[src/rtl/game_pkg.sv]
// game_pkg: FSM states and seven-segment patterns shared by the game-period blocks
package game_pkg;

    typedef enum logic [1:0] {IDLE, ANSWER, CHECK, RESULT} state_t;

    // Bit order {dp, a, b, c, d, e, f, g}
    localparam logic [7:0] SEG_DIGIT [10] = '{
        8'h7E, 8'h30, 8'h6D, 8'h79, 8'h33, 8'h5B, 8'h5F, 8'h70, 8'h7F, 8'h7B
    };
    localparam logic [7:0] SEG_DASH  = 8'b0000_0001;
    localparam logic [7:0] SEG_BLANK = 8'h00;
    localparam logic [7:0] SEG_Y     = 8'h3B;
    localparam logic [7:0] SEG_N     = 8'h15;

    // Pattern of the least significant decimal digit of v
    function automatic logic [7:0] seg_digit(input logic [7:0] v);
        return SEG_DIGIT[4'(v % 8'd10)];
    endfunction

endpackage

[src/rtl/btn_conditioner.sv]
// btn_conditioner: synchronise, debounce and edge-detect one raw button into a 1-cycle press
module btn_conditioner #(
    parameter int DEBOUNCE_CYCLES = 1_000_000
) (
    input  logic clk,
    input  logic rst_n,
    input  logic btn,
    output logic press
);
    localparam int CW = $clog2(DEBOUNCE_CYCLES + 1);

    logic [1:0]    sync_q, sync_d;
    logic          stable_q, stable_d;
    logic [CW-1:0] cnt_q, cnt_d;
    logic          press_q, press_d;

    // Accept a new level only after it differs from the stable one for DEBOUNCE_CYCLES cycles
    always_comb begin
        sync_d   = {sync_q[0], btn};
        stable_d = stable_q;
        cnt_d    = '0;
        if (sync_q[1] != stable_q) begin
            if (cnt_q == CW'(DEBOUNCE_CYCLES - 1))
                stable_d = sync_q[1];
            else
                cnt_d = cnt_q + 1'b1;
        end
        press_d = stable_d & ~stable_q;
    end

    // Conditioner state registers
    always_ff @(posedge clk or negedge rst_n) begin
        if (!rst_n) begin
            sync_q   <= '0;
            stable_q <= 1'b0;
            cnt_q    <= '0;
            press_q  <= 1'b0;
        end else begin
            sync_q   <= sync_d;
            stable_q <= stable_d;
            cnt_q    <= cnt_d;
            press_q  <= press_d;
        end
    end

    assign press = press_q;

endmodule

[src/rtl/answer_period.sv]
// answer_period: answer phase of the game - guess entry, timeout, verdict, score and display
module answer_period
    import game_pkg::*;
#(
    parameter int TICKS_PER_SEC   = 100_000_000,
    parameter int ANSWER_SECS     = 10,
    parameter int RESULT_SECS     = 3,
    parameter int DEBOUNCE_CYCLES = 1_000_000
) (
    input  logic       Clk100M,
    input  logic       Rst_n,
    input  logic       answerSig,
    input  logic [7:0] numSpecial,
    input  logic       btnUp,
    input  logic       btnDown,
    input  logic       btnSubmit,
    output logic       busy,
    output logic       resultValid,
    output logic       resultCorrect,
    output logic [7:0] score,
    output logic [7:0] answerSeg0,
    output logic [7:0] answerSeg1,
    output logic [7:0] answerSeg2,
    output logic [7:0] answerSeg3
);
    localparam int DW = $clog2(TICKS_PER_SEC + 1);

    state_t          state_q, state_d;
    logic [7:0]      guess_q, guess_d;
    logic [7:0]      target_q, target_d;
    logic [7:0]      secs_q, secs_d;
    logic [7:0]      score_q, score_d;
    logic [DW-1:0]   div_q, div_d;
    logic            busy_q, busy_d;
    logic            rv_q, rv_d;
    logic            rc_q, rc_d;
    logic [3:0][7:0] seg_q, seg_d;
    logic            up_p, down_p, submit_p, tick, match;

    btn_conditioner #(.DEBOUNCE_CYCLES(DEBOUNCE_CYCLES)) u_up (
        .clk(Clk100M), .rst_n(Rst_n), .btn(btnUp), .press(up_p)
    );
    btn_conditioner #(.DEBOUNCE_CYCLES(DEBOUNCE_CYCLES)) u_down (
        .clk(Clk100M), .rst_n(Rst_n), .btn(btnDown), .press(down_p)
    );
    btn_conditioner #(.DEBOUNCE_CYCLES(DEBOUNCE_CYCLES)) u_submit (
        .clk(Clk100M), .rst_n(Rst_n), .btn(btnSubmit), .press(submit_p)
    );

    assign tick  = div_q == DW'(TICKS_PER_SEC - 1);
    assign match = guess_q == target_q;

    // Phase sequencing, guess editing, countdown and scoring
    always_comb begin
        state_d  = state_q;
        guess_d  = guess_q;
        target_d = target_q;
        secs_d   = secs_q;
        score_d  = score_q;
        busy_d   = busy_q;
        rv_d     = 1'b0;
        rc_d     = rc_q;
        div_d    = tick ? '0 : div_q + 1'b1;
        case (state_q)
            IDLE: if (answerSig) begin
                target_d = numSpecial;
                guess_d  = 8'd0;
                secs_d   = 8'(ANSWER_SECS);
                rc_d     = 1'b0;
                busy_d   = 1'b1;
                div_d    = '0;
                state_d  = ANSWER;
            end
            ANSWER: begin
                if (!submit_p && up_p && !down_p && guess_q != 8'hFF)
                    guess_d = guess_q + 8'd1;
                if (!submit_p && down_p && !up_p && guess_q != 8'h00)
                    guess_d = guess_q - 8'd1;
                if (tick)
                    secs_d = secs_q - 8'd1;
                if (submit_p || (tick && secs_q == 8'd1))
                    state_d = CHECK;
            end
            CHECK: begin
                rc_d    = match;
                rv_d    = 1'b1;
                score_d = (match && score_q != 8'hFF) ? score_q + 8'd1 : score_q;
                secs_d  = 8'(RESULT_SECS);
                div_d   = '0;
                state_d = RESULT;
            end
            RESULT: if (tick) begin
                secs_d = secs_q - 8'd1;
                if (secs_q == 8'd1) begin
                    state_d = IDLE;
                    busy_d  = 1'b0;
                end
            end
            default: state_d = IDLE;
        endcase
    end

    // Digit patterns: countdown+guess while answering, verdict+guess in result, dashes when idle
    always_comb begin
        seg_d = (state_q == IDLE)   ? {4{SEG_DASH}} :
                (state_q == RESULT) ? {rc_q ? SEG_Y : SEG_N, seg_digit(guess_q / 8'd100),
                                       seg_digit(guess_q / 8'd10), seg_digit(guess_q)} :
                                      {seg_digit(secs_q / 8'd10), seg_digit(secs_q),
                                       guess_q >= 8'd100 ? SEG_DASH : seg_digit(guess_q / 8'd10),
                                       seg_digit(guess_q)};
    end

    // All state and outputs registered
    always_ff @(posedge Clk100M or negedge Rst_n) begin
        if (!Rst_n) begin
            state_q  <= IDLE;
            guess_q  <= '0;
            target_q <= '0;
            secs_q   <= '0;
            score_q  <= '0;
            div_q    <= '0;
            busy_q   <= 1'b0;
            rv_q     <= 1'b0;
            rc_q     <= 1'b0;
            seg_q    <= {4{SEG_DASH}};
        end else begin
            state_q  <= state_d;
            guess_q  <= guess_d;
            target_q <= target_d;
            secs_q   <= secs_d;
            score_q  <= score_d;
            div_q    <= div_d;
            busy_q   <= busy_d;
            rv_q     <= rv_d;
            rc_q     <= rc_d;
            seg_q    <= seg_d;
        end
    end

    assign busy          = busy_q;
    assign resultValid   = rv_q;
    assign resultCorrect = rc_q;
    assign score         = score_q;
    assign answerSeg0    = seg_q[0];
    assign answerSeg1    = seg_q[1];
    assign answerSeg2    = seg_q[2];
    assign answerSeg3    = seg_q[3];

endmodule

[config.mk]
export PLATFORM = asap7
export DESIGN_NAME = answer_period
export DESIGN_NICKNAME = d
export VERILOG_FILES = /design/src/rtl/game_pkg.sv /design/src/rtl/btn_conditioner.sv /design/src/rtl/answer_period.sv
export SDC_FILE = /design/constraint.sdc
export NUM_CORES = 1
export LEC_CHECK = 0
export ABC_CLOCK_PERIOD_IN_PS = 430
export BUFFER_PORTS_ARGS = -buffer_cell BUFx2_ASAP7_75t_R
export CAP_MARGIN = 20
export CORE_MARGIN = 1
export CORE_UTILIZATION = 32
export CORNER = BC
export DETAILED_ROUTE_END_ITERATION = 6
export PLACE_DENSITY = 0.59
export SLEW_MARGIN = 20
export SYNTH_ARGS = -nofsm -noshare
export SYNTH_HDL_FRONTEND = slang
export SYNTH_SLANG_ARGS = --single-unit
[constraint.sdc]
# times in ps, capacitances in fF
create_clock -name Clk100M -period 430 [get_ports Clk100M]
set_clock_uncertainty 20 [all_clocks]
set_input_delay 43 -clock Clk100M [delete_from_list [all_inputs] [get_ports Clk100M]]
set_output_delay 43 -clock Clk100M [all_outputs]
set_load 2 [all_outputs]
Yosys cells after proc, flatten, opt, wreduce, memory -nomap -nowiden --
Memories as Yosys holds them, arrays and structs flattened. Cells that the tools add are included.
Operators by class: add/sub/neg operators 8, divide/modulo/power cells 8, $lt $le $gt $ge 6, equal/unequal tests 20, multiplexer cells 48, bitwise gates (word level) 11, reductions and logical operators 25
Operators with widths (count):
- 8-bit two-way mux | 16
- 20-bit two-way mux | 6
- 32-bit two-way mux | 2
- 20-bit by 1-bit adder with 20-bit output, second input constant | 3
- 20-bit == test, second input constant | 3
- 27-bit two-way mux | 2
- 27-bit case mux with 2 select lines | 1
- 8-bit by 4-bit modulo with 8-bit output, second input constant | 5
- 27-bit by 1-bit adder with 27-bit output, second input constant | 1
- 27-bit == test, second input constant | 1
- 5-bit greater-or-equal comparator, second input constant | 5
- 4-bit inverter with 5-bit output | 5
- 8-bit case mux with 3 select lines | 1
- 8-bit by 1-bit adder with 8-bit output, second input constant | 2
- 8-bit by 4-bit divider with 8-bit output, second input constant | 2
- 8-bit != test, second input constant | 2
- 8-bit case mux with 2 select lines | 1
- 8-bit by 1-bit subtractor with 8-bit output, second input constant | 2
- 1-bit two-way mux | 11
- 8-bit by 7-bit divider with 8-bit output, second input constant | 1
- 8-bit by 1-bit == test with 1-bit output, second input constant | 1
- 8-bit == test | 1
- 8-bit by 7-bit greater-or-equal comparator with 1-bit output, second input constant | 1
- 1-bit logical AND | 8
- 21 further kinds | 43
Word-level totals: register bits 168, ROM bits 640, input port bits 14, word-level logic and storage cells 156, memories 5
Memory list:
- (name not given) | words 16, width 8, rd ports 1, clocked after memory_dff 0, wr ports 0, RTL line game_pkg.sv:17 | return SEG_DIGIT[4'(v % 8'd10)];
- (name not given) | words 16, width 8, rd ports 1, clocked after memory_dff 0, wr ports 0, RTL line game_pkg.sv:17
- (name not given) | words 16, width 8, rd ports 1, clocked after memory_dff 0, wr ports 0, RTL line game_pkg.sv:17
- (name not given) | words 16, width 8, rd ports 1, clocked after memory_dff 0, wr ports 0, RTL line game_pkg.sv:17
- (name not given) | words 16, width 8, rd ports 1, clocked after memory_dff 0, wr ports 0, RTL line game_pkg.sv:17

Logic depth before layout (Yosys ltp) --
Gate-level depths: netlist of the first run.
word-level depth 9, gate-level depth with buffers 11, gate-level depth less buffers 9

Cells and area by module --
Synthesis of the first run repeated with hierarchy kept, for this count alone.
Unflattened totals: cell total of the unflattened synthesis 1141, area total of the unflattened synthesis 155.117 um2
By module, submodules not included:
- answer_period | instances 1, cells each 766, area an instance 99.217 um2, seq. area each 34.875 um2
- btn_conditioner | instances 3, cells each 125, area an instance 18.633 um2, seq. area each 9.098 um2

Worst setup path before layout of the first run --
No wires, ideal clock.
path type register to register, start point reg div_q[0], end point reg div_q[24], library setup time 14.6 ps, arrival 316.6 ps, required time 395.4 ps, setup slack 78.7 ps, cell stages (with the launch flop) 9, period minus slack after synthesis 351.3 ps, cell sequence DFFASRHQNx1 -> OR5x2 -> OR5x1 -> OR3x2 -> OR5x1 -> OR3x2 -> OR3x2 -> XOR2x2 -> AND2x2
On the way: word-level cells in the longest chain between the ends 4
Ends and longest elaborated chain:
- start: declaration | RTL line answer_period.sv:33 | logic [DW-1:0] div_q, div_d;
- start signal: assignment | RTL line answer_period.sv:132 | div_q <= div_d;
- 27-bit by 1-bit adder with 27-bit output / 27-bit == test (equally long branches) | RTL line answer_period.sv:63, answer_period.sv:50
- 27-bit two-way mux (*) | RTL line answer_period.sv:63 | div_d = tick ? '0 : div_q + 1'b1;
- 27-bit two-way mux | RTL line answer_period.sv:65 | IDLE: if (answerSig) begin
- 27-bit case mux with 2 select lines (*) | RTL line answer_period.sv:64 | case (state_q)
- via div_d[24] | RTL line answer_period.sv:33
The timed path passes the listed nets; every way through them passes the cells marked *. A chain may end at the register's enable or synchronous reset.

Worst setup path after layout of the first run --
Ends and elaborated chain as after synthesis.

==> results of run 1 <==
[metal layers]
metal / global-route usage [%] / wire, um
M5: 1.22 / 39
M3: 11.9 / 1320
M2: 14.9 / 1120
M7: 0 / 0
M6: 0 / 0
M4: 1.74 / 198
[cells by family (layout without fill, tap and decap cells)]
logic type	count (synthesis)	count (layout)	share of synthesized area, %
AND/OR/NAND/NOR	470	470	30.1
AO/OA/AOI/OAI	188	188	14.5
flip-flops	164	164	43.1
buffers and inverters	151	249	5.71
XOR/XNOR	58	58	6.45
other	2	168	0.0606
adder cells (fa/ha/maj)	1	1	0.141
[metrics by stage]
step / power (mW) / utilization [%]
5_1_grt: 2.21 / 37.5
3_3_place_gp: 1.58 / 35.5
6_report: 2.13 / 37.5
4_1_cts: 2.14 / 37.5
3_5_place_dp: 1.59 / 35.5
2_1_floorplan: 1.46 / -
[cells in the mapped netlist (all sizes together) (4+ instances only)]
master and n:
AOI21 10, AND4 22, AO22 5, XNOR2 28, OR4 30, OR3 64, AO21 51, BUF 56
OR5 23, AOI211 4, OA21 41, AND3 102, XOR2 30, AO32 12, OA211 21, OR2 49
AO221 6, NAND3 4, DFFASRHQN 164, OAI21 27, NOR2 27, INV 95, NAND2 98, AND2 47
[area by class of cell]
class / instances / area, um2
clock buffer: 21 / 4.13
clock inverter: 11 / 1.50
fill: 2217 / 279
inverter: 95 / 4.16
multi-input combinational: 717 / 73.8
sequential: 164 / 62.2
tap: 156 / 4.55
tie: 168 / 7.35
timing repair buffer: 122 / 9.62
[flip-flops by register name (all words and copies together), names as in the netlist, 2 cells and up]
| signal | cells |
|---|---|
| div_q | 27 |
| u_down.cnt_q | 20 |
| u_submit.cnt_q | 20 |
| u_up.cnt_q | 20 |
| guess_q | 8 |
| score | 8 |
| secs_q | 8 |
| target_q | 8 |
| answerSeg0 | 7 |
| answerSeg1 | 7 |
| answerSeg2 | 7 |
| answerSeg3 | 7 |
| state_q | 2 |
| u_down.sync_q | 2 |
| u_submit.sync_q | 2 |
| u_up.sync_q | 2 |
[worst max path at each step]
| stage | end | start | slack [ps] |
|---|---|---|---|
| after floorplan | div_q[24] | div_q[0] | 79 |
| after global placement | div_q[24] | div_q[0] | 70 |
| after detailed placement | div_q[24] | div_q[0] | 67 |
| after CTS | div_q[24] | div_q[0] | 64 |
| after global routing | div_q[24] | div_q[0] | 53 |
| final | div_q[24] | div_q[0] | 60 |
[power groups by stage]
stage / Clock [mW] / Combinational (mW) / Sequential [mW]
after floorplan: 0 / 0.867 / 0.590
after global placement: 0 / 0.957 / 0.624
after detailed placement: 0 / 0.961 / 0.624
after CTS: 0.538 / 0.985 / 0.614
after global routing: 0.556 / 1.03 / 0.620
final: 0.529 / 0.984 / 0.614
[worst max-delay path, cell delays in order, from the launching register on]
cell and delay (ps):
DFFASRHQNx1 55, OR5x2 51, OR5x1 44, OR3x2 32
OR5x1 47, OR3x2 33, OR3x2 30, XOR2x2 26
AND2x2 14
[repair_timing]
action                     CTS  global route
hold endpoints to repair    53             1
hold buffers                44             1
setup endpoints to repair    0             0
==> results by group, run 1 <==
Drt
  – Routed wire length: 2680 um
  – DR WL/cell: 1.84 um
  – DRC errors left: 0
  – DR vias: 10111
  – Antenna Nets Post-Route: 0
  – Routed vias/inst: 6.95
  – Drt pass-1 iters: 4
  – First-iteration detailed-routing DRC count: 233

Clocking
  – CTS buffer count: 17
  – CTS HTree Levels: 4
  – Num Clock Sinks: 164
  – Resize count post-CTS: 0
  – Clock Tree Buf Depth: 2
  – Clk slew on worst S/H paths: 14 ps
  – Setup Fix Bufs, Post-CTS: 0
  – CTS tree: done
  – Clock root cell: BUFx4
  – Worst skew pair latency: 66 ps

Floorplanning
  – Die height: 23.2 um
  – Initial Util: 32.4%
  – Core ar.: 446 um2
  – FP Rows: 78
  – Die ar.: 540 um2
  – Die W: 23.2 um
  – IO Pins: 57

Final layout
  – Most frequent cells in the layout: DFFASRHQNx1 (164), TIEHIx1 (164), AND3x1 (102)
  – Share of cells above drive strength 1: 29.7%
  – Net count, final: 1300
  – Diode count: 0
  – Final Cell Area: 167 um2
  – Area growth syn-to-layout: 15.9%
  – Fin cells: 1454

Global route
  – Vias in the first global route: 9042
  – First-pass GRT wire length: 4370 um
  – Total GRT Usage: 6.08%
  – Grt ovf: 0
  – Largest net degree at the start of global routing: 41

STA
  – Max frequency: 2700 MHz
  – Hold_ws: 4.47 ps
  – Final Hold Vio Count: 0
  – Setup WS post-layout: 59.8 ps
  – Final setup violation count: 0
  – Period minus WS final: 370 ps
  – Final period util: 86.1%
  – Worst-Margin Slew: 109 ps
  – Max Slew Vio Count: 0
  – RSZ-0062 raised after global routing: no
  – TNS Setup: 0 ps
  – Slew margin rel.: 65.9%

Pwr
  – Internal power: 1.34 mW
  – Clk network pwr share: 24.9%
  – Pwr per Cell Area: 12700 nW/um2
  – Leakage power total: 88.4 nW
  – Part of the power in registers: 28.9%
  – Comb power frac: 46.3%
  – Psw: 0.791 mW
  – Switching Share: 37.2%
  – Max rail drop VDD: 0.00692 V

Yosys
  – Post-synthesis sequential area ratio: 43.1%
  – Yosys reg bits: 164
  – Post-Syn Area: 144 um2
  – Post-Syn Instances: 1034
  – Mean post-synth cell area: 0.140 um2
  – Netlist cell types: 40
  – Warnings, synthesis: 1
  – Synth area leader: DFFASRHQNx1
  – Async SR Flop Fraction: 100%
  – Main synth FF type: DFFASRHQNx1
  – Synth area leaders: DFFASRHQNx1 (43%), AND3x1 (6.2%), NAND2x1 (5.9%), OR3x1 (3.5%), XOR2x2 (3.3%)
  – Share of the synthesized area in the top cell type: 43.1%

Placed design
  – Post-place setup slack: 67.5 ps
  – Hpwl dp: 1880 um
  – Cell Area, Placed: 158 um2
  – # placed instances: 1377
  – Final GP Congestion: 0.547
  – # port buffers: 52

Worst setup path
  – R2R setup slack: 60 ps
  – Data arrival time of the worst path: 400 ps
  – R2R cell count: 8
  – Setup CP Type: reg -> reg
  – R2r startpoint: div_q[0]
  – CP Max Fanout: 6
  – Worst setup EP type: register
  – RR Endpoint: div_q[24]
  – Worst Path Required: 459 ps
  – CP Launch Type: register

Worst hold path
  – Hold Crit Class: in -> async

Run
  – MaxCap Viol Count: 0

Run status
  – Outcome: finished, final reports clean
Power figures use the tool's default switching activity.
==> run 2: changes to the inputs <==
--- a/config.mk
+++ b/config.mk
@@ -16,4 +16,6 @@
 export SLEW_MARGIN = 20
 export SYNTH_ARGS = -nofsm -noshare
 export SYNTH_HDL_FRONTEND = slang
+export SYNTH_HIERARCHICAL = 1
+export SYNTH_MINIMUM_KEEP_SIZE = 0
 export SYNTH_SLANG_ARGS = --single-unit
==> run 2 against run 1 <==
  * The run now ends with negative hold slack unresolved
  * Combinational power is 43% higher
  * Non-clock buffer count down 16
  * Via count rose by 8.1%
  * Sequential share of layout area decreased by 2.2 points
  * Setup slack gained 4.8 ps
  * Flip-flop and latch count unchanged
  * Global-route usage up 0.21 points
  * Maximum frequency rose by 1.3%
  * Design area rose by 6.4%
  * First-iteration DRC count up 82%
  * Hold slack got worse by 5.1 ps
  * Critical path type unchanged
  * Largest power group unchanged
==> results by group, run 2 <==
Yosys
  – Post-Syn Area: 155 um2
  – Async SR Flop Fraction: 100%
  – Main synth FF type: DFFASRHQNx1
  – Netlist cell types: 44
  – Warnings, synthesis: 35
  – Synth area leaders: DFFASRHQNx1 (40%), AND3x1 (5.1%), NAND2x1 (4.4%), OR3x1 (4.2%), XNOR2x2 (3.7%)
  – Yosys reg bits: 164
  – Post-synthesis sequential area ratio: 40.1%
  – Mean post-synth cell area: 0.136 um2
  – Post-Syn Instances: 1141
  – Count leader, synth: DFFASRHQNx1
  – Synth top cells by count: DFFASRHQNx1 (164), INVx1 (122), AND3x1 (90)
  – Share of the synthesized area in the top cell type: 40.1%
  – Synth area leader: DFFASRHQNx1

Placed design
  – Cell Area, Placed: 167 um2
  – Final GP Congestion: 0.559
  – # port buffers: 52
  – Post-place setup slack: 70.1 ps
  – Hpwl dp: 2150 um

Global route
  – Largest net degree at the start of global routing: 78
  – Gr busiest metal: M2
  – M2 GRT Util: 15.8%
  – First-pass GRT wire length: 4860 um
  – M3 Track Usage GR: 12.1%
  – M4 GRT Util: 1.71%
  – Total GRT Usage: 6.29%
  – Grt ovf: 0
  – Vias in the first global route: 9794

Worst setup path
  – Setup CP Type: reg -> reg
  – Slowest-stage cell, CP: DFFASRHQNx1
  – Critical Path Max Stage Delay: 53 ps
  – Most used cell along the critical path: OR5x1
  – Worst Path Required: 455 ps
  – R2R setup slack: 65 ps
  – R2r startpoint: div_q[0]
  – Worst setup EP type: register
  – RR Endpoint: div_q[26]
  – Data arrival time of the worst path: 391 ps
  – R2R cell count: 8
  – CP Launch Type: register
  – CP Max Fanout: 8
  – Crit-path cells: OR5x1 -> OR5x1 -> OR3x1 -> OR5x1 -> OR3x1 -> OR2x2 -> XOR2x2 -> AND2x4

Pwr
  – Comb power frac: 51.1%
  – Clk network pwr share: 25.6%
  – Internal power: 1.70 mW
  – Part of the power in registers: 23.3%
  – Leakage power total: 94.5 nW
  – Psw: 1.06 mW
  – Pwr per Cell Area: 15500 nW/um2
  – Max rail drop VDD: 0.0109 V
  – Switching Share: 38.4%

Clocking
  – Clk slew on worst S/H paths: 12 ps
  – CTS tree: done
  – CTS HTree Levels: 4
  – Worst skew pair latency: 62 ps
  – Clock Tree Buf Depth: 2
  – Num Clock Sinks: 164
  – Clock root cell: BUFx8
  – Resize count post-CTS: 0
  – CTS buffer count: 17

Final layout
  – Max reg flops: 27
  – Area growth syn-to-layout: 14.8%
  – Fillcell total: 2350
  – Largest register by flop count: div_q
  – Diode count: 0
  – Final Cell Area: 178 um2
  – Net count, final: 1377
  – Share of cells above drive strength 1: 28.0%
  – Most frequent cells in the layout: DFFASRHQNx1 (164), TIEHIx1 (164), INVx1 (122)
  – Fin util: 37.0%

STA
  – Setup WS post-layout: 64.7 ps
  – Final period util: 85.0%
  – TNS Setup: 0 ps
  – Final setup violation count: 0
  – Max frequency: 2740 MHz
  – Worst-Margin Slew: 194 ps
  – RSZ-0062 raised after global routing: no
  – Final Hold Vio Count: 3
  – Slew margin rel.: 39.5%
  – Hold_ws: -0.649 ps
  – Period minus WS final: 365 ps
  – Max Slew Vio Count: 0

Floorplanning
  – Initial Util: 32.3%
  – IO Pins: 57
  – Core ar.: 481 um2
  – Die W: 24.0 um
  – FP Rows: 81
  – Die ar.: 577 um2
  – Die height: 24.0 um

Drt
  – DRC errors left: 0
  – Routed vias/inst: 7.11
  – Antenna Nets Post-Route: 0
  – DR vias: 10926
  – DR WL/cell: 1.96 um
  – Routed wire length: 3010 um
  – Drt pass-1 iters: 4
  – First-iteration detailed-routing DRC count: 425

Run status
  – Failing checks: negative hold slack
  – Outcome: finished with violations

Run
  – MaxCap Viol Count: 0

Worst hold path
  – Hold Crit Class: in -> async
-- run 2: changes by cell type after synthesis, moves of 7 or more --
cell	delta
NOR2x1	+28
INVx1	+27
NAND2x1	-20
OR3x1	+18
OR2x2	-13
AND3x1	-12
OA21x2	+12
BUFx2	+10
AND5x1	+9
AOI21x1	+9
XNOR2x2	+8
AO21x1	+7
-- run 2: worst max path at each step --
stage	from	end	slack [ps]	depth (start not counted)
global route	guess_q[5]	guess_q[4]	55	10
detailed placement	div_q[0]	div_q[26]	70	8
global placement	div_q[0]	div_q[26]	72	8
finish	div_q[0]	div_q[26]	65	8
floorplan	guess_q[0]	guess_q[4]	72	11
CTS	div_q[0]	div_q[26]	66	8
-- run 2: power groups by stage --
stage               logic, mW  clock network, mW  registers [mW]
floorplan                1.28                  0           0.610
global placement         1.39                  0           0.652
detailed placement       1.40                  0           0.652
CTS                      1.41              0.716           0.643
global route             1.47              0.735           0.649
finish                   1.41              0.706           0.642
-- run 2: cell type report --
| cell class | instances | area [um2] | share of cell area (%) |
|---|---|---|---|
| Inverter | 122 | 5.34 | 3.00 |
| Multi-Input combinational cell | 783 | 82.4 | 46.3 |
| Timing Repair Buffer | 106 | 8.05 | 4.52 |
| Tie cell | 168 | 7.35 | 4.13 |
| Clock buffer | 23 | 6.37 | 3.58 |
| Sequential cell | 164 | 62.2 | 34.9 |
| Clock inverter | 9 | 1.60 | 0.901 |
| Tap cell | 162 | 4.72 | 2.65 |
-- run 2: per-stage QoR --
| step | hold WS [ps] | std cells | power (mW) |
|---|---|---|---|
| after floorplan | -2.79 | 1304 | 1.89 |
| after global placement | 11.1 | 1468 | 2.04 |
| after detailed placement | 11.1 | 1468 | 2.05 |
| after CTS | 0.239 | 1535 | 2.77 |
| after global routing | 0.273 | 1537 | 2.86 |
| final | -0.649 | 1537 | 2.76 |
-- run 2: logic make-up after synthesis --
| family | synth area share [%] |
|---|---|
| compound gates | 17.2 |
| xor+xnor | 6.20 |
| fa+ha+maj | 0.301 |
| buf+inv | 6.64 |
| flops | 40.1 |
| other cells | 0.141 |
| simple gates | 29.4 |
-- run 2: per-layer routing --
layer  up-vias  share of wire [%]  wire (um)
M1        4234                  -          -
M6           0               0.17          5
M4          43                6.8        204
M3         464                 48       1460
M2        6183                 43       1300
M7           -                  0          0
M5           2                1.2         37
-- run 2: timing repair --
item | CTS | global route
setup buffers | 0 | 0
hold buffers | 35 | 2
hold endpoints to repair | 61 | 2
-- run 2: critical path, delay by kind of cell (launching register included) --
| family | cells | cell delay [ps] |
|---|---|---|
| AND/OR/NAND/NOR | 7 | 248 |
| flip-flops | 1 | 53 |
| XOR/XNOR | 1 | 25 |
==> run 3: changes to the inputs <==
--- a/config.mk
+++ b/config.mk
@@ -5,14 +5,14 @@
 export SDC_FILE = /design/constraint.sdc
 export NUM_CORES = 1
 export LEC_CHECK = 0
-export ABC_CLOCK_PERIOD_IN_PS = 430
+export ABC_CLOCK_PERIOD_IN_PS = 300
 export BUFFER_PORTS_ARGS = -buffer_cell BUFx2_ASAP7_75t_R
 export CAP_MARGIN = 20
 export CORE_MARGIN = 1
 export CORE_UTILIZATION = 32
 export CORNER = BC
 export DETAILED_ROUTE_END_ITERATION = 6
-export PLACE_DENSITY = 0.59
+export PLACE_DENSITY = 0.61
 export SLEW_MARGIN = 20
 export SYNTH_ARGS = -nofsm -noshare
 export SYNTH_HDL_FRONTEND = slang
==> constraint.sdc (replaced) <==
# times in ps, capacitances in fF
create_clock -name Clk100M -period 300 [get_ports Clk100M]
set_clock_uncertainty 20 [all_clocks]
set_input_delay 30 -clock Clk100M [delete_from_list [all_inputs] [get_ports Clk100M]]
set_output_delay 30 -clock Clk100M [all_outputs]
set_load 2 [all_outputs]
==> run 3 against run 2 <==
  * The flow now finishes without violations
  * Final cell count up 4.9%
  * Non-clock buffer count up 76
  * Setup slack worse by 63 ps
  * Largest cell class unchanged
==> results by group, run 3 (synthesized netlist as in run 2, its figures left out) <==
Run status
  – Outcome: finished, final reports clean

Final layout
  – Max reg flops: 27
  – Most frequent cells in the layout: DFFASRHQNx1 (164), TIEHIx1 (164), INVx1 (120)
  – Final Cell Area: 185 um2
  – Area growth syn-to-layout: 19.6%
  – Fin cells: 1613
  – Largest register by flop count: div_q
  – Share of cells above drive strength 1: 32.0%
  – Diode count: 0
  – Net count, final: 1453

Worst hold path
  – Hold Crit Class: in -> reg
  – Hold EP: state_q[0]
  – Hold path startpoint: answerSig
  – Cell depth of the worst hold path: 5

Worst setup path
  – R2R cell count: 8
  – RR Endpoint: div_q[22]
  – CP Max Fanout: 3
  – CP Launch Type: register
  – R2R setup slack: 1 ps
  – R2r startpoint: div_q[3]
  – Data arrival time of the worst path: 324 ps
  – Setup CP Type: reg -> reg
  – Worst setup EP type: register
  – Worst Path Required: 325 ps

Drt
  – Antenna Nets Post-Route: 0
  – DR WL/cell: 1.88 um
  – Routed M4 length: 228 um
  – M2 wire length: 1250 um
  – WL M3: 1520 um
  – Drt pass-1 iters: 4
  – Routed vias/inst: 7.00
  – DRC errors left: 0
  – DR vias: 11297
  – Highest Signal Layer: M5
  – First-iteration detailed-routing DRC count: 212
  – Routed wire length: 3030 um

Pwr
  – Pwr per Cell Area: 22100 nW/um2
  – Max rail drop VDD: 0.0151 V
  – Tot Pwr: 4.09 mW
  – Leakage power total: 103 nW
  – Switching Share: 38.3%
  – Psw: 1.57 mW
  – Clk network pwr share: 24.5%
  – Internal power: 2.52 mW
  – Part of the power in registers: 21.6%
  – Comb power frac: 53.8%

Global route
  – Largest net degree at the start of global routing: 78
  – Vias in the first global route: 10197
  – Total GRT Usage: 6.41%
  – First-pass GRT wire length: 4980 um
  – Grt ovf: 0

Clocking
  – CTS HTree Levels: 4
  – CTS buffer count: 17
  – Clock Tree Buf Depth: 2
  – Worst skew pair latency: 61 ps
  – Num Clock Sinks: 164
  – CTS tree: done
  – Resize count post-CTS: 0
  – Clock root cell: BUFx8
  – Clk slew on worst S/H paths: 12 ps

STA
  – Setup WS post-layout: 1.34 ps
  – Hold_ws: 2.98 ps
  – Final Hold Vio Count: 0
  – Final period util: 99.6%
  – Max Slew Vio Count: 0
  – Period minus WS final: 299 ps
  – Slew margin rel.: 42.1%
  – Max frequency: 3350 MHz
  – Final setup violation count: 0
  – RSZ-0062 raised after global routing: yes
  – Worst-Margin Slew: 185 ps

Placed design
  – Final GP Congestion: 0.559
  – Cell Area, Placed: 173 um2
  – # port buffers: 52
  – Post-place setup slack: 1.51 ps
  – # placed instances: 1519
  – Hpwl dp: 2230 um

Floorplanning
  – Core ar.: 481 um2
  – Die ar.: 577 um2
  – Die height: 24.0 um
  – Initial Util: 32.3%
  – Die W: 24.0 um
  – FP Rows: 81
  – IO Pins: 57

Run
  – MaxCap Viol Count: 0
[run 3: cell types whose count changed in the layout (fill, tap and decap cells not counted), moves of 3 or more]
cell / change
BUFx2: +17
BUFx6f: +8
CKINVDCx6p67: +3
BUFx3: +51
[run 3: what timing repair did]
item	CTS	global route
setup endpoints to repair	3	5
endpoints found under the hold margin	175	0
hold buffers	54	0
pin swaps	8	8
gates cloned	0	0
setup buffers	5	3
[run 3: layout make-up]
class,instances,area (um2)
Fill cell,2314,295
Clock inverter,11,2.29
Timing Repair Buffer,182,14.9
Multi-Input combinational cell,783,82.6
Tap cell,162,4.72
Sequential cell,164,62.2
Inverter,122,5.37
Tie cell,168,7.35
Clock buffer,21,6.02
[run 3: worst max-delay path by stage]
stage | cells past startpoint | slack, ps | endpoint | startpoint
after floorplan | 9 | -37 | div_q[26] | div_q[1]
after global placement | 8 | 6 | div_q[22] | div_q[3]
after detailed placement | 8 | 2 | div_q[22] | div_q[3]
after CTS | 8 | -2 | div_q[22] | div_q[2]
after global routing | 8 | -2 | div_q[22] | div_q[1]
final | 8 | 1 | div_q[22] | div_q[3]
[run 3: critical path: stages, from the launching register on]
cell	delay [ps]
DFFASRHQNx1	43
OR5x1	40
OR5x1	38
OR3x1	24
OR5x1	32
BUFx3	17
OR3x1	27
XOR2x2	27
AND2x2	14
[run 3: routing by layer]
layer	GRT usage (%)	vias to the layer above
M1	-	4386
M2	15.7	6415
M3	12.7	462
M4	1.85	34
M5	0.966	0
M6	0	0
M7	0	-
[run 3: stage by stage]
stage / utilization (%) / setup TNS, ps
after floorplan: - / -147
after global placement: 35.9 / 0
after detailed placement: 35.9 / 0
after CTS: 38.5 / -2.10
after global routing: 38.6 / -4.29
final: 38.6 / 0
[run 3: power groups by stage]
stage                     registers [mW]  clock network [mW]  logic (mW)
after CTS                          0.887                1.02        2.19
after floorplan                    0.874                   0        1.84
after global routing               0.894                1.05        2.30
after detailed placement           0.900                   0        2.14
final                              0.885                1.00        2.20
after global placement             0.898                   0        2.14
